[config.mk]
export PLATFORM = asap7
export DESIGN_NAME = eu_iqueue_flat
export DESIGN_NICKNAME = d
export VERILOG_FILES = /design/src/rtl/eu_iqueue_pkg.sv /design/src/rtl/eu_iqueue_if.sv /design/src/rtl/eu_iqueue_mem.sv /design/src/rtl/eu_iqueue.sv /design/src/flat_wrapper.sv
export SDC_FILE = /design/constraint.sdc
export NUM_CORES = 1
export LEC_CHECK = 0
export ABC_AREA = 1
export BUFFER_PORTS_ARGS = -buffer_cell BUFx4_ASAP7_75t_R
export CAP_MARGIN = 20
export CORE_MARGIN = 2.5
export CORE_UTILIZATION = 40
export CORNER = TC
export DETAILED_ROUTE_END_ITERATION = 8
export PLACE_DENSITY_LB_ADDON = 0.2
export SYNTH_ARGS = -nofsm -noshare
export SYNTH_HDL_FRONTEND = slang
export SYNTH_HIERARCHICAL = 1
export SYNTH_MINIMUM_KEEP_SIZE = 0
export SYNTH_SLANG_ARGS = --single-unit
[constraint.sdc]
# times in ps, capacitances in fF
create_clock -name clk -period 360 [get_ports clk]
set_clock_uncertainty 5 [all_clocks]
set_input_delay 72 -clock clk [delete_from_list [all_inputs] [get_ports clk]]
set_output_delay 72 -clock clk [all_outputs]
set_load 1 [all_outputs]
[src/rtl/eu_iqueue_pkg.sv]
// Shared types for the execution-unit instruction queue.
package eu_iqueue_pkg;
  localparam int IQUEUE_DEPTH = 8;

  typedef struct packed {
    logic [3:0]  fu_op;
    logic [5:0]  rd_tag;
    logic [15:0] payload;
  } type_iqueue_entry;
endpackage

[src/rtl/eu_iqueue_if.sv]
// Enqueue/dispatch/status bundle; slave = queue side, master = upstream + ALU side.
interface eu_iqueue_if
  import eu_iqueue_pkg::*;
#(
  parameter int DEPTH = IQUEUE_DEPTH,
  parameter int CNT_W = $clog2(DEPTH + 1)
) ();
  type_iqueue_entry   enq_instr_i;
  logic               enq_valid_i;
  logic               enq_ready_o;
  type_iqueue_entry   dispatched_instr_o;
  logic               dispatched_instr_valid_o;
  logic               ready_for_next_instr_i;
  logic               flush_i;
  logic [CNT_W-1:0]   count_o;
  logic               empty_o;
  logic               full_o;

  modport slave (
    input  enq_instr_i, enq_valid_i, ready_for_next_instr_i, flush_i,
    output enq_ready_o, dispatched_instr_o, dispatched_instr_valid_o,
           count_o, empty_o, full_o
  );

  modport master (
    output enq_instr_i, enq_valid_i, ready_for_next_instr_i, flush_i,
    input  enq_ready_o, dispatched_instr_o, dispatched_instr_valid_o,
           count_o, empty_o, full_o
  );
endinterface

[src/rtl/eu_iqueue_mem.sv]
// Queue storage: one synchronous write port, one asynchronous read port. Not reset.
module iqueue_mem
  import eu_iqueue_pkg::*;
#(
  parameter int DEPTH = IQUEUE_DEPTH,
  parameter int PTR_W = $clog2(DEPTH)
) (
  input  logic             clk,
  input  logic             i_we,
  input  logic [PTR_W-1:0] i_waddr,
  input  type_iqueue_entry i_wdata,
  input  logic [PTR_W-1:0] i_raddr,
  output type_iqueue_entry o_rdata
);
  type_iqueue_entry r_mem [DEPTH];

  always_ff @(posedge clk) begin
    if (i_we) r_mem[i_waddr] <= i_wdata;
  end

  assign o_rdata = r_mem[i_raddr];
endmodule

[src/rtl/eu_iqueue.sv]
// In-order instruction queue feeding the ALU dispatch port.
// Define IQUEUE_BYPASS_EN to let an empty queue forward enq_instr_i to the ALU in the same cycle.
module eu_iqueue
  import eu_iqueue_pkg::*;
#(
  parameter int DEPTH = IQUEUE_DEPTH
) (
  input  logic        clk,
  input  logic        reset,
  eu_iqueue_if.slave  iq
);
  localparam int PTR_W = $clog2(DEPTH);
  localparam int CNT_W = $clog2(DEPTH + 1);

  logic [PTR_W-1:0] r_wr_ptr, r_rd_ptr;
  logic [CNT_W-1:0] r_count, w_cnt_nxt;
  logic             r_empty, r_full;
  logic             w_byp, w_push, w_pop;
  type_iqueue_entry w_head;

  iqueue_mem #(.DEPTH(DEPTH), .PTR_W(PTR_W)) u_mem (
    .clk     (clk),
    .i_we    (w_push),
    .i_waddr (r_wr_ptr),
    .i_wdata (iq.enq_instr_i),
    .i_raddr (r_rd_ptr),
    .o_rdata (w_head)
  );

`ifdef IQUEUE_BYPASS_EN
  assign w_byp = r_empty && iq.enq_valid_i && !iq.flush_i;
  assign iq.dispatched_instr_o = !r_empty ? w_head : (w_byp ? iq.enq_instr_i : '0);
`else
  assign w_byp = 1'b0;
  assign iq.dispatched_instr_o = !r_empty ? w_head : '0;
`endif

  assign iq.dispatched_instr_valid_o = !r_empty || w_byp;
  assign iq.enq_ready_o              = !r_full;
  assign iq.count_o                  = r_count;
  assign iq.empty_o                  = r_empty;
  assign iq.full_o                   = r_full;

  // A bypassed entry taken by the ALU in the same cycle never occupies a slot.
  assign w_push = iq.enq_valid_i && !r_full && !iq.flush_i
                  && !(w_byp && iq.ready_for_next_instr_i);
  assign w_pop  = !r_empty && iq.ready_for_next_instr_i && !iq.flush_i;

  always_comb begin
    w_cnt_nxt = r_count;
    if (w_push && !w_pop)      w_cnt_nxt = r_count + CNT_W'(1);
    else if (!w_push && w_pop) w_cnt_nxt = r_count - CNT_W'(1);
  end

  // Full/empty come from the count so pointer equality is never ambiguous.
  always_ff @(posedge clk or posedge reset) begin
    if (reset) begin
      r_wr_ptr <= '0;
      r_rd_ptr <= '0;
      r_count  <= '0;
      r_empty  <= 1'b1;
      r_full   <= 1'b0;
    end else if (iq.flush_i) begin
      r_wr_ptr <= '0;
      r_rd_ptr <= '0;
      r_count  <= '0;
      r_empty  <= 1'b1;
      r_full   <= 1'b0;
    end else begin
      if (w_push) r_wr_ptr <= r_wr_ptr + PTR_W'(1);
      if (w_pop)  r_rd_ptr <= r_rd_ptr + PTR_W'(1);
      r_count <= w_cnt_nxt;
      r_empty <= (w_cnt_nxt == '0);
      r_full  <= (w_cnt_nxt == CNT_W'(DEPTH));
    end
  end
endmodule

[src/flat_wrapper.sv]
// flat-port wrapper written by rule: the top's interface ports become plain ports
module eu_iqueue_flat import eu_iqueue_pkg::*;
#(
  parameter int DEPTH = IQUEUE_DEPTH
)
  (clk, reset, iq_enq_instr_i, iq_enq_valid_i, iq_ready_for_next_instr_i, iq_flush_i, iq_enq_ready_o, iq_dispatched_instr_o, iq_dispatched_instr_valid_o, iq_count_o, iq_empty_o, iq_full_o);
  eu_iqueue_if #(.DEPTH(DEPTH)) iq_i ();
  input  logic clk;
  input  logic reset;
  input wire logic [$bits(iq_i.enq_instr_i)-1:0] iq_enq_instr_i;
  input wire logic [$bits(iq_i.enq_valid_i)-1:0] iq_enq_valid_i;
  input wire logic [$bits(iq_i.ready_for_next_instr_i)-1:0] iq_ready_for_next_instr_i;
  input wire logic [$bits(iq_i.flush_i)-1:0] iq_flush_i;
  output wire logic [$bits(iq_i.enq_ready_o)-1:0] iq_enq_ready_o;
  output wire logic [$bits(iq_i.dispatched_instr_o)-1:0] iq_dispatched_instr_o;
  output wire logic [$bits(iq_i.dispatched_instr_valid_o)-1:0] iq_dispatched_instr_valid_o;
  output wire logic [$bits(iq_i.count_o)-1:0] iq_count_o;
  output wire logic [$bits(iq_i.empty_o)-1:0] iq_empty_o;
  output wire logic [$bits(iq_i.full_o)-1:0] iq_full_o;
  assign iq_i.enq_instr_i = iq_enq_instr_i;
  assign iq_i.enq_valid_i = iq_enq_valid_i;
  assign iq_i.ready_for_next_instr_i = iq_ready_for_next_instr_i;
  assign iq_i.flush_i = iq_flush_i;
  assign iq_enq_ready_o = iq_i.enq_ready_o;
  assign iq_dispatched_instr_o = iq_i.dispatched_instr_o;
  assign iq_dispatched_instr_valid_o = iq_i.dispatched_instr_valid_o;
  assign iq_count_o = iq_i.count_o;
  assign iq_empty_o = iq_i.empty_o;
  assign iq_full_o = iq_i.full_o;
  eu_iqueue #(.DEPTH(DEPTH)) u_core (.clk(clk), .reset(reset), .iq(iq_i));
endmodule
# Word level (Yosys, flattened, before mapping)
# Memories as Yosys holds them, arrays and structs flattened.
# Index checks and enable logic that the tools add are counted.
# totals
mem_bits_rw	208
mem_count	1
output_inout_bits	34
word_cells	37
reg_bits	12
rom_bits	0
inputBits	31
latch_bits	0
# op_classes
shift	0
bitwise_logic	0
eq_ne	1
n_mul	0
n_reduce_logical	14
order_cmp	0
muxes	12
div_mod_pow	0
addsub	4
# mem_list
name	words	width	read_ports	rd_ports_with_merged_regs	wr	line_no	text
u_core.u_mem.r_mem	8	26	1	0	1	eu_iqueue_mem.sv:15	type_iqueue_entry r_mem [DEPTH];
# ops
op	count
$mux 26	1
$mux 3	4
$mux 4	3
$add 3x1->3 const B	2
$logic_and 1x1->1	6
$logic_not 1->1	5
$add 4x1->4 const B	1
$eq 4x4->1 const B	1
$logic_not 4->1	1
$mux 1	4
$reduce_bool 2->1	2
$sub 4x1->4 const B	1

# Depth between registers and ports, before layout
# Gate-level depths: netlist of the first run.
# depth
ltp_word	9
depth_mapped	9
depth_no_buf	7

# Cells and area by module
# Netlist of the first run, hierarchy kept.
# modules_own_cells
mod	cells_per_inst	instances	area_each_um2	seq_area_each_um2
iqueue_mem	1295	1	155.277	60.653
eu_iqueue	127	1	15.149	4.549

# Worst setup path before layout of the first run
# Ideal clock, no wire load.
# synth_timing
path_kind	register to output
start	register u_core.r_rd_ptr[1]
end	output port iq_dispatched_instr_o[11]
path_stages_with_launch	10
setup_slack_ps	54.2
n_path_buf	3
arrival_ps	228.8
path_cell_list	DFFASRHQNx1 -> INVx1 -> BUFx4f -> BUFx6f -> BUFx3 -> NAND2x1 -> AOI21x1 -> OAI21x1 -> NAND2x1 -> AND2x2
# synth_rtl
element	line_no	text
from (decl)	eu_iqueue.sv:15	logic [PTR_W-1:0] r_wr_ptr, r_rd_ptr;
from (signal assigned)	eu_iqueue.sv:71	if (w_pop) r_rd_ptr <= r_rd_ptr + PTR_W'(1);
to (decl)	flat_wrapper.sv:15	output wire logic [$bits(iq_i.dispatched_instr_o)-1:0] iq_dispatched_instr_o;

==> run metrics, run 1 <==
outcome=finished, violations left; violated checks=setup timing; fin nets=1548; Die Y=25.6 um; Clock Tree Buf Depth=3; synth unique cells=28; Die Wd=25.6 um; Seq pwr share=45.6%; Vias/cell=6.54; setup violators final=26; period utilization=121%; GRT Util Overall=6.35%; fraction of layout cells with a size suffix above 1=24.9%; dpl hpwl=2110 um; worst min-delay path category=input port to register; DRC Markers=0; largest family of logic cells by synthesized area=simple AND/OR/NAND/NOR gates; Initial Utilization=about 40%; routed wl M3=between 1500 and 2000 um; Placer Congestion=0.520; TritonRoute pass-1 iters=4; maxcap violations=0; post-route cell area=192 sq um; Die Footprint=657 sq um; Synth top area share=35.6%; DRT antenna net count=0; largest net degree at the start of global routing=between 50 and 60; Clk network pwr share=27.7%; Slew Limit Fails=0; grt total ovfl=0; type of the worst setup path=register to output port; Placed Area=178 sq um; post-synth top area cell=DFFHQNx1; Peak VDD IR=3420 uV; Final WS setup=-76.6 ps; leakage power=roughly 190 nW; Port Buffers=64; warnings from Yosys=34; Avg Inst Size Synth=0.120 sq um; WL final=3470 um; Sw Share=28.1%; num ports=65; Cells after Synth=1422; crit path buf inv count=4; CTS buffer count=28; simple-gate portion of the synthesized area=a little over a quarter; num rows=75; clock latency on the worst-skew pair=slightly above 100 ps; worst slew pin tran=110 ps; Antenna Cells=0; CP endpoint kind=output port; #FFs+latches synth=between 200 and 250; core area=about 420 sq um; Vias=11000; Rel. slew slack=65.6%; endpoints failing hold=0; Critical-path top delay cell=DFFASRHQNx1; most frequent cell on the critical path=AND2x2; RSZ-0062 raised after global routing=yes; CP Cell Sequence=INVx4 > BUFx12f > BUFx24 > AND2x2 > NOR2x1 > OAI21x1 > NAND2x1 > AND2x2 > BUFx4; PwrDens=between 10000 and 15000 nW/um^2; peak fanout along the critical path=16; Tmin final=437 ps; routed len/inst=2.06 um; fmax=approximately 2300 MHz; Sink Count=220; clock root buffer=BUFx4; wire length on M2=about 1500 um; Hold WS=a little over 9 ps; Compound-Gate Fraction of Synth Area=23.4%; Cell Int Power=around 0.0016 W; H-tree depth=1; first-pass GRT wire length=5380 um; M4 Routed Length=222 um; P&R area growth vs syn=12.7%; Data arrival, critical path=between 300 and 400 ps; top post-synthesis cells by area=DFFHQNx1 (36%), NOR2x1 (11%), NAND2x1 (9.9%); xor-xnor portion of the synthesized cell area=0.282%; pre-CTS setup slack=26.1 ps; CP required=283 ps; Adder-Cell Fraction of Synth Area=0%; slowest stage delay, CP=just over 70 ps; CTS tree=built; Starting DRT DRC Count=123; Net Switching=0.000613 W; fillers=2212; Comb pwr share=26.7%; sequential element share of the synthesized area=38.3%; CP Launch Type=register; vias in the first global route=10200; Worst-path clk slew=16 ps; crit-path leading delay family=buffers and inverters; Post-Syn Area=roughly 170 sq um
-- repair_timing --
| action | 4_1_cts | 5_1_grt |
|---|---|---|
| setup buffers | 2 | 0 |
| hold buffers | 28 | 0 |
| pin swaps | 4 | 14 |
| cloned | 12 | 1 |
| setup endpoints to repair | 26 | 26 |
| gates resized for setup | 42 | 16 |
| hold endpoints to repair | 66 | 0 |
-- registers in the layout (all words and copies together), names as in the netlist --
signal and flops:
u_core/u_mem/r_mem 208, u_core/iq.count_o 4, u_core/r_rd_ptr 3, u_core/r_wr_ptr 3, u_core/iq.empty_o 1, u_core/iq.full_o 1
-- stage by stage --
| stage | setup TNS [ps] | utilization (%) | total power (W) | std cells |
|---|---|---|---|---|
| final | -1877 | 46.1 | 0.00218 | 1683 |
| after CTS | -1997 | 45.8 | 0.00219 | 1682 |
| after global routing | -2367 | 46.1 | 0.00226 | 1683 |
| after detailed placement | 0 | 42.7 | 0.00158 | 1594 |
| after floorplan | 0 | - | 0.00149 | 1433 |
| after global placement | 0 | 42.7 | 0.00158 | 1594 |
-- final timing paths --
check	startpoint	endpoint	slack (ps)	depth (start not counted)
worst min register to register	u_core/u_mem/r_mem[2][0]	u_core/u_mem/r_mem[2][0]	60	2
max in group asynchronous	reset	u_core/iq.empty_o	277	3
worst max-delay path	u_core/r_rd_ptr[1]	iq_dispatched_instr_o[1]	-77	9
worst max register to register	u_core/iq.full_o	u_core/u_mem/r_mem[3][6]	38	7
min in group asynchronous	reset	u_core/iq.full_o	14	3
worst min-delay path	iq_flush_i	u_core/iq.count_o[2]	9	3
-- cells in the mapped netlist --
cell type	number
NOR2x1	213
DFFHQNx1	208
NAND2x1	192
INVx1	180
AO21x1	153
OAI21x1	116
AND2x2	84
AOI21x1	59
OA21x2	52
BUFx3	28
INVx2	27
BUFx2	22
BUFx6f	19
BUFx4f	14
DFFASRHQNx1	12
NAND2x2	9
NOR2x2	7
AO21x2	6
AND3x1	5
NAND3x1	4
XOR2x2	3
INVx4	2
OR3x1	2
AND2x4	1
AO32x1	1
BUFx5	1
NOR3x1	1
TIEHIx1	1
-- layout by cell type (no fill, tap or decap) --
cell type,n
AND2x4,11
OR3x1,2
BUFx16f,4
INVx4,4
OA21x2,52
BUFx12f,11
BUFx4f,10
BUFx3,8
INVx5,1
OAI21x1,116
DFFHQNx1,208
NOR2x1,210
AO21x1,153
NAND2x2,10
AO32x1,1
BUFx6f,13
DFFASRHQNx1,12
NAND3x1,4
BUFx8,27
BUFx4,65
AND3x1,5
XOR2x2,3
AND2x2,74
BUFx2,35
NOR3x1,1
NAND2x1,191
BUFx24,1
TIEHIx1,12
INVx2,27
BUFx10,10
AOI21x1,59
INVx1,177
NOR2x2,10
AO21x2,6
-- cell families (layout without fill, tap and decap cells) --
kind of cell | Yosys count | count (layout)
buf+inv | 293 | 393
xor+xnor | 3 | 3
simple gates | 518 | 518
other cells | 1 | 12
flops | 220 | 220
compound gates | 387 | 387
-- power groups by stage --
stage	registers [W]	logic, W	clock network, W
finish	0.000994	0.000582	0.000604
global route	0.000999	0.000617	0.000642
global placement	0.00102	0.000561	0
CTS	0.000994	0.000584	0.000614
floorplan	0.00101	0.000480	0
detailed placement	0.00102	0.000563	0
-- metal layers --
| metal | up-vias | GRT usage [%] | part of all wire [%] |
|---|---|---|---|
| M2 | 6009 | 15.2 | 44 |
| M3 | 353 | 12.9 | 48 |
| M6 | 0 | 0 | 0 |
| M4 | 81 | 1.50 | 6.4 |
| M7 | - | 0 | 0 |
| M1 | 4565 | - | - |
| M5 | 0 | 1.10 | 2.0 |
-- cell type report --
| class | count | area [sq um] | area share (%) |
|---|---|---|---|
| multi-input combinational | 908 | 87.8 | 45.7 |
| sequential | 220 | 65.2 | 34.0 |
| timing repair buffer | 138 | 17.5 | 9.13 |
| inverter | 209 | 9.77 | 5.09 |
| clock buffer | 46 | 6.79 | 3.54 |
| tap | 150 | 4.37 | 2.28 |
| tie | 12 | 0.525 | 0.273 |
-- worst register-to-register path: cells and delay by family, from the launching register on --
kind	cells	stage delay, ps
and+or+nand+nor	5	160
DFF	1	80
buffers and inverters	1	44
AOI/OAI and AO/OA	1	24
(Power assumes the default switching activity.)
==> run 2: changes to the inputs <==
Settings changed: CTS_BUF_LIST set to BUFx4_ASAP7_75t_R.
==> run 2 against run 1 <==
  * The run still ends with setup timing unresolved
  * Setup slack better by 1.1 ps
  * Flip-flop and latch count unchanged
  * Combinational power down 0.7%
  * Die area unchanged
  * Clock power down 5.0%
  * Sequential share of layout area up 0.38 points
  * Fmax up 0.26%
  * Register-to-register slack about the same
  * Total power down 1.8%
==> run metrics, run 2 (synthesis gave the netlist of run 1 again) <==
clock latency on the worst-skew pair=95 ps (-6 ps); setup violators final=26 (unchanged); DRC Markers=0 (unchanged); Rel. slew slack=65.1% (-0.48 points); dpl hpwl=2110 um (unchanged); Worst-path clk slew=17 ps (+2 ps); largest net degree at the start of global routing=53 (unchanged); routed len/inst=2.01 um (-2.5%); Die Wd=25.6 um (unchanged); violated checks=setup timing; endpoints failing hold=0 (unchanged); Die Footprint=657 sq um (unchanged); max reg flops=208 (unchanged); Sink Count=220 (unchanged); P&R area growth vs syn=11.4%; M4 GRT Util=2.05% (+0.55 points); Starting DRT DRC Count=124 (+0.81%); worst min-delay path category=input port to register; period utilization=121% (-0.31 points); Hold WS=9.36 ps (+0.185 ps); leakage power=182 nW (-3.4%); most frequent cells in the layout=NOR2x1 (213), DFFHQNx1 (208), NAND2x1 (189); wire length on M2=1480 um (-3.0%); pre-CTS setup slack=26.1 ps (unchanged); most common cell after layout, fill and taps aside=NOR2x1; type of the worst setup path=register to output port; M2 Track Usage GR=14.6% (-0.63 points); vias in the first global route=10200 (-0.41%); first-pass GRT wire length=5320 um (-1.1%); Vias=11000 (-0.24%); Data arrival, critical path=358 ps (about the same); Initial Utilization=40.9% (unchanged); Placer Congestion=0.520 (unchanged); CP required=283 ps (about the same); worst slew pin tran=112 ps (+1.53 ps); Tmin final=435 ps (-1.11 ps); fraction of layout cells with a size suffix above 1=25.6% (+0.69 points); GRT Util Overall=6.31% (-0.040 points); grt total ovfl=0 (unchanged); peak fanout along the critical path=41 (+25); most frequent cell on the critical path=AND2x2; CP endpoint kind=output port; clock root buffer=BUFx4; CTS tree=built; Placed Area=178 sq um (unchanged); Slew Limit Fails=0 (unchanged); RSZ-0062 raised after global routing=yes; M4 Routed Length=227 um (+2.3%); core area=417 sq um (unchanged); H-tree depth=2 (+1); post-route cell area=190 sq um (-1.1%); total power=0.00214 W (-1.8%); Vias/cell=6.46 (-1.2%); crit path buf inv count=3 (-1); slowest stage delay, CP=72 ps (about the same); num ports=65 (unchanged); Final WS setup=-75.5 ps (+1.11 ps); CP Cell Sequence=INVx4 > BUFx16f > AND2x2 > NOR2x1 > OAI21x1 > NAND2x1 > AND2x2 > BUFx4; fmax=2300 MHz (+0.26%); Port Buffers=64 (unchanged); TritonRoute pass-1 iters=3 (-1); maxcap violations=0 (unchanged); Antenna Cells=0 (unchanged); fin nets=1555 (+0.45%); crit-path leading delay family=buffers and inverters; num rows=75 (unchanged); Die Y=25.6 um (unchanged); M3 Use GR=12.7% (-0.22 points); Critical-path top delay cell=DFFASRHQNx1; WL final=3420 um (-1.5%); Layout Utilization=45.6% (-0.51 points); Largest Register=u_core/u_mem/r_mem; outcome=finished, violations left; Peak VDD IR=2500 uV (-27%); gr busiest metal=M2; Clock Tree Buf Depth=3 (unchanged); CTS buffer count=41 (+46%); CP Launch Type=register; DRT antenna net count=0 (unchanged); routed wl M3=1620 um (-2.1%); PwrDens=11300 nW/um^2 (-0.70%)
[run 2: changes by cell type in the layout (fill, tap and decap cells not counted), sizes merged]
cell	change
INV	+8
BUF	+9
[run 2: repair_timing]
| item | 4_1_cts | 5_1_grt |
|---|---|---|
| resized for setup | 43 | 0 |
| endpoints found under the setup margin | 26 | 26 |
| gates cloned | 7 | 0 |
| endpoints found under the hold margin | 33 | 23 |
| setup buffers | 3 | 0 |
| hold buffers | 14 | 13 |
| pin swaps | 9 | 0 |
[run 2: power breakdown]
| group | switching, W | internal, W | leakage, nW |
|---|---|---|---|
| sequential | 0.0000517 | 0.000938 | 48.1 |
| combinational | 0.000300 | 0.000278 | 126 |
| clock | 0.000269 | 0.000304 | 7.69 |
[run 2: worst register-to-register path, stage by stage (launching register included)]
cell and delay, ps:
DFFASRHQNx1 81, NAND2x1 42, NOR2x2 26, INVx2 16, NOR2x2 23, NAND2x2 21
BUFx3 46, OA21x2 48
[run 2: cell type report]
class	count	area, sq um
clock buffers	61	6.23
clock inverters	8	0.467
fillers	2211	227
inverters	209	9.75
multi-input cells	908	87.2
flip-flops and latches	220	65.2
well taps	150	4.37
tie cells	12	0.525
repair buffers	132	16.2
[run 2: final timing paths]
path | startpoint | endpoint | slack (ps) | cells past startpoint
hold reg to reg | u_core/u_mem/r_mem[2][0] | u_core/u_mem/r_mem[2][0] | 60 | 2
min in group asynchronous | reset | u_core/iq.count_o[0] | 19 | 3
hold / removal | iq_enq_instr_i[11] | u_core/u_mem/r_mem[6][11] | 9 | 2
setup / recovery | u_core/r_rd_ptr[1] | iq_dispatched_instr_o[17] | -75 | 8
setup reg to reg | u_core/iq.full_o | u_core/u_mem/r_mem[6][18] | 39 | 7
max in group asynchronous | reset | u_core/iq.empty_o | 273 | 3
[run 2: metal layers]
layer | part of all wire, % | vias up
M6 | 0 | 0
M7 | 0 | -
M2 | 43 | 5980
M3 | 47 | 321
M4 | 6.6 | 92
M1 | - | 4589
M5 | 2.7 | 0
[run 2: per-stage QoR]
stage               setup TNS (ps)  instances
floorplan                        0       1433
global placement                 0       1594
detailed placement               0       1594
CTS                          -1870       1687
global route                 -2255       1700
finish                       -1770       1700
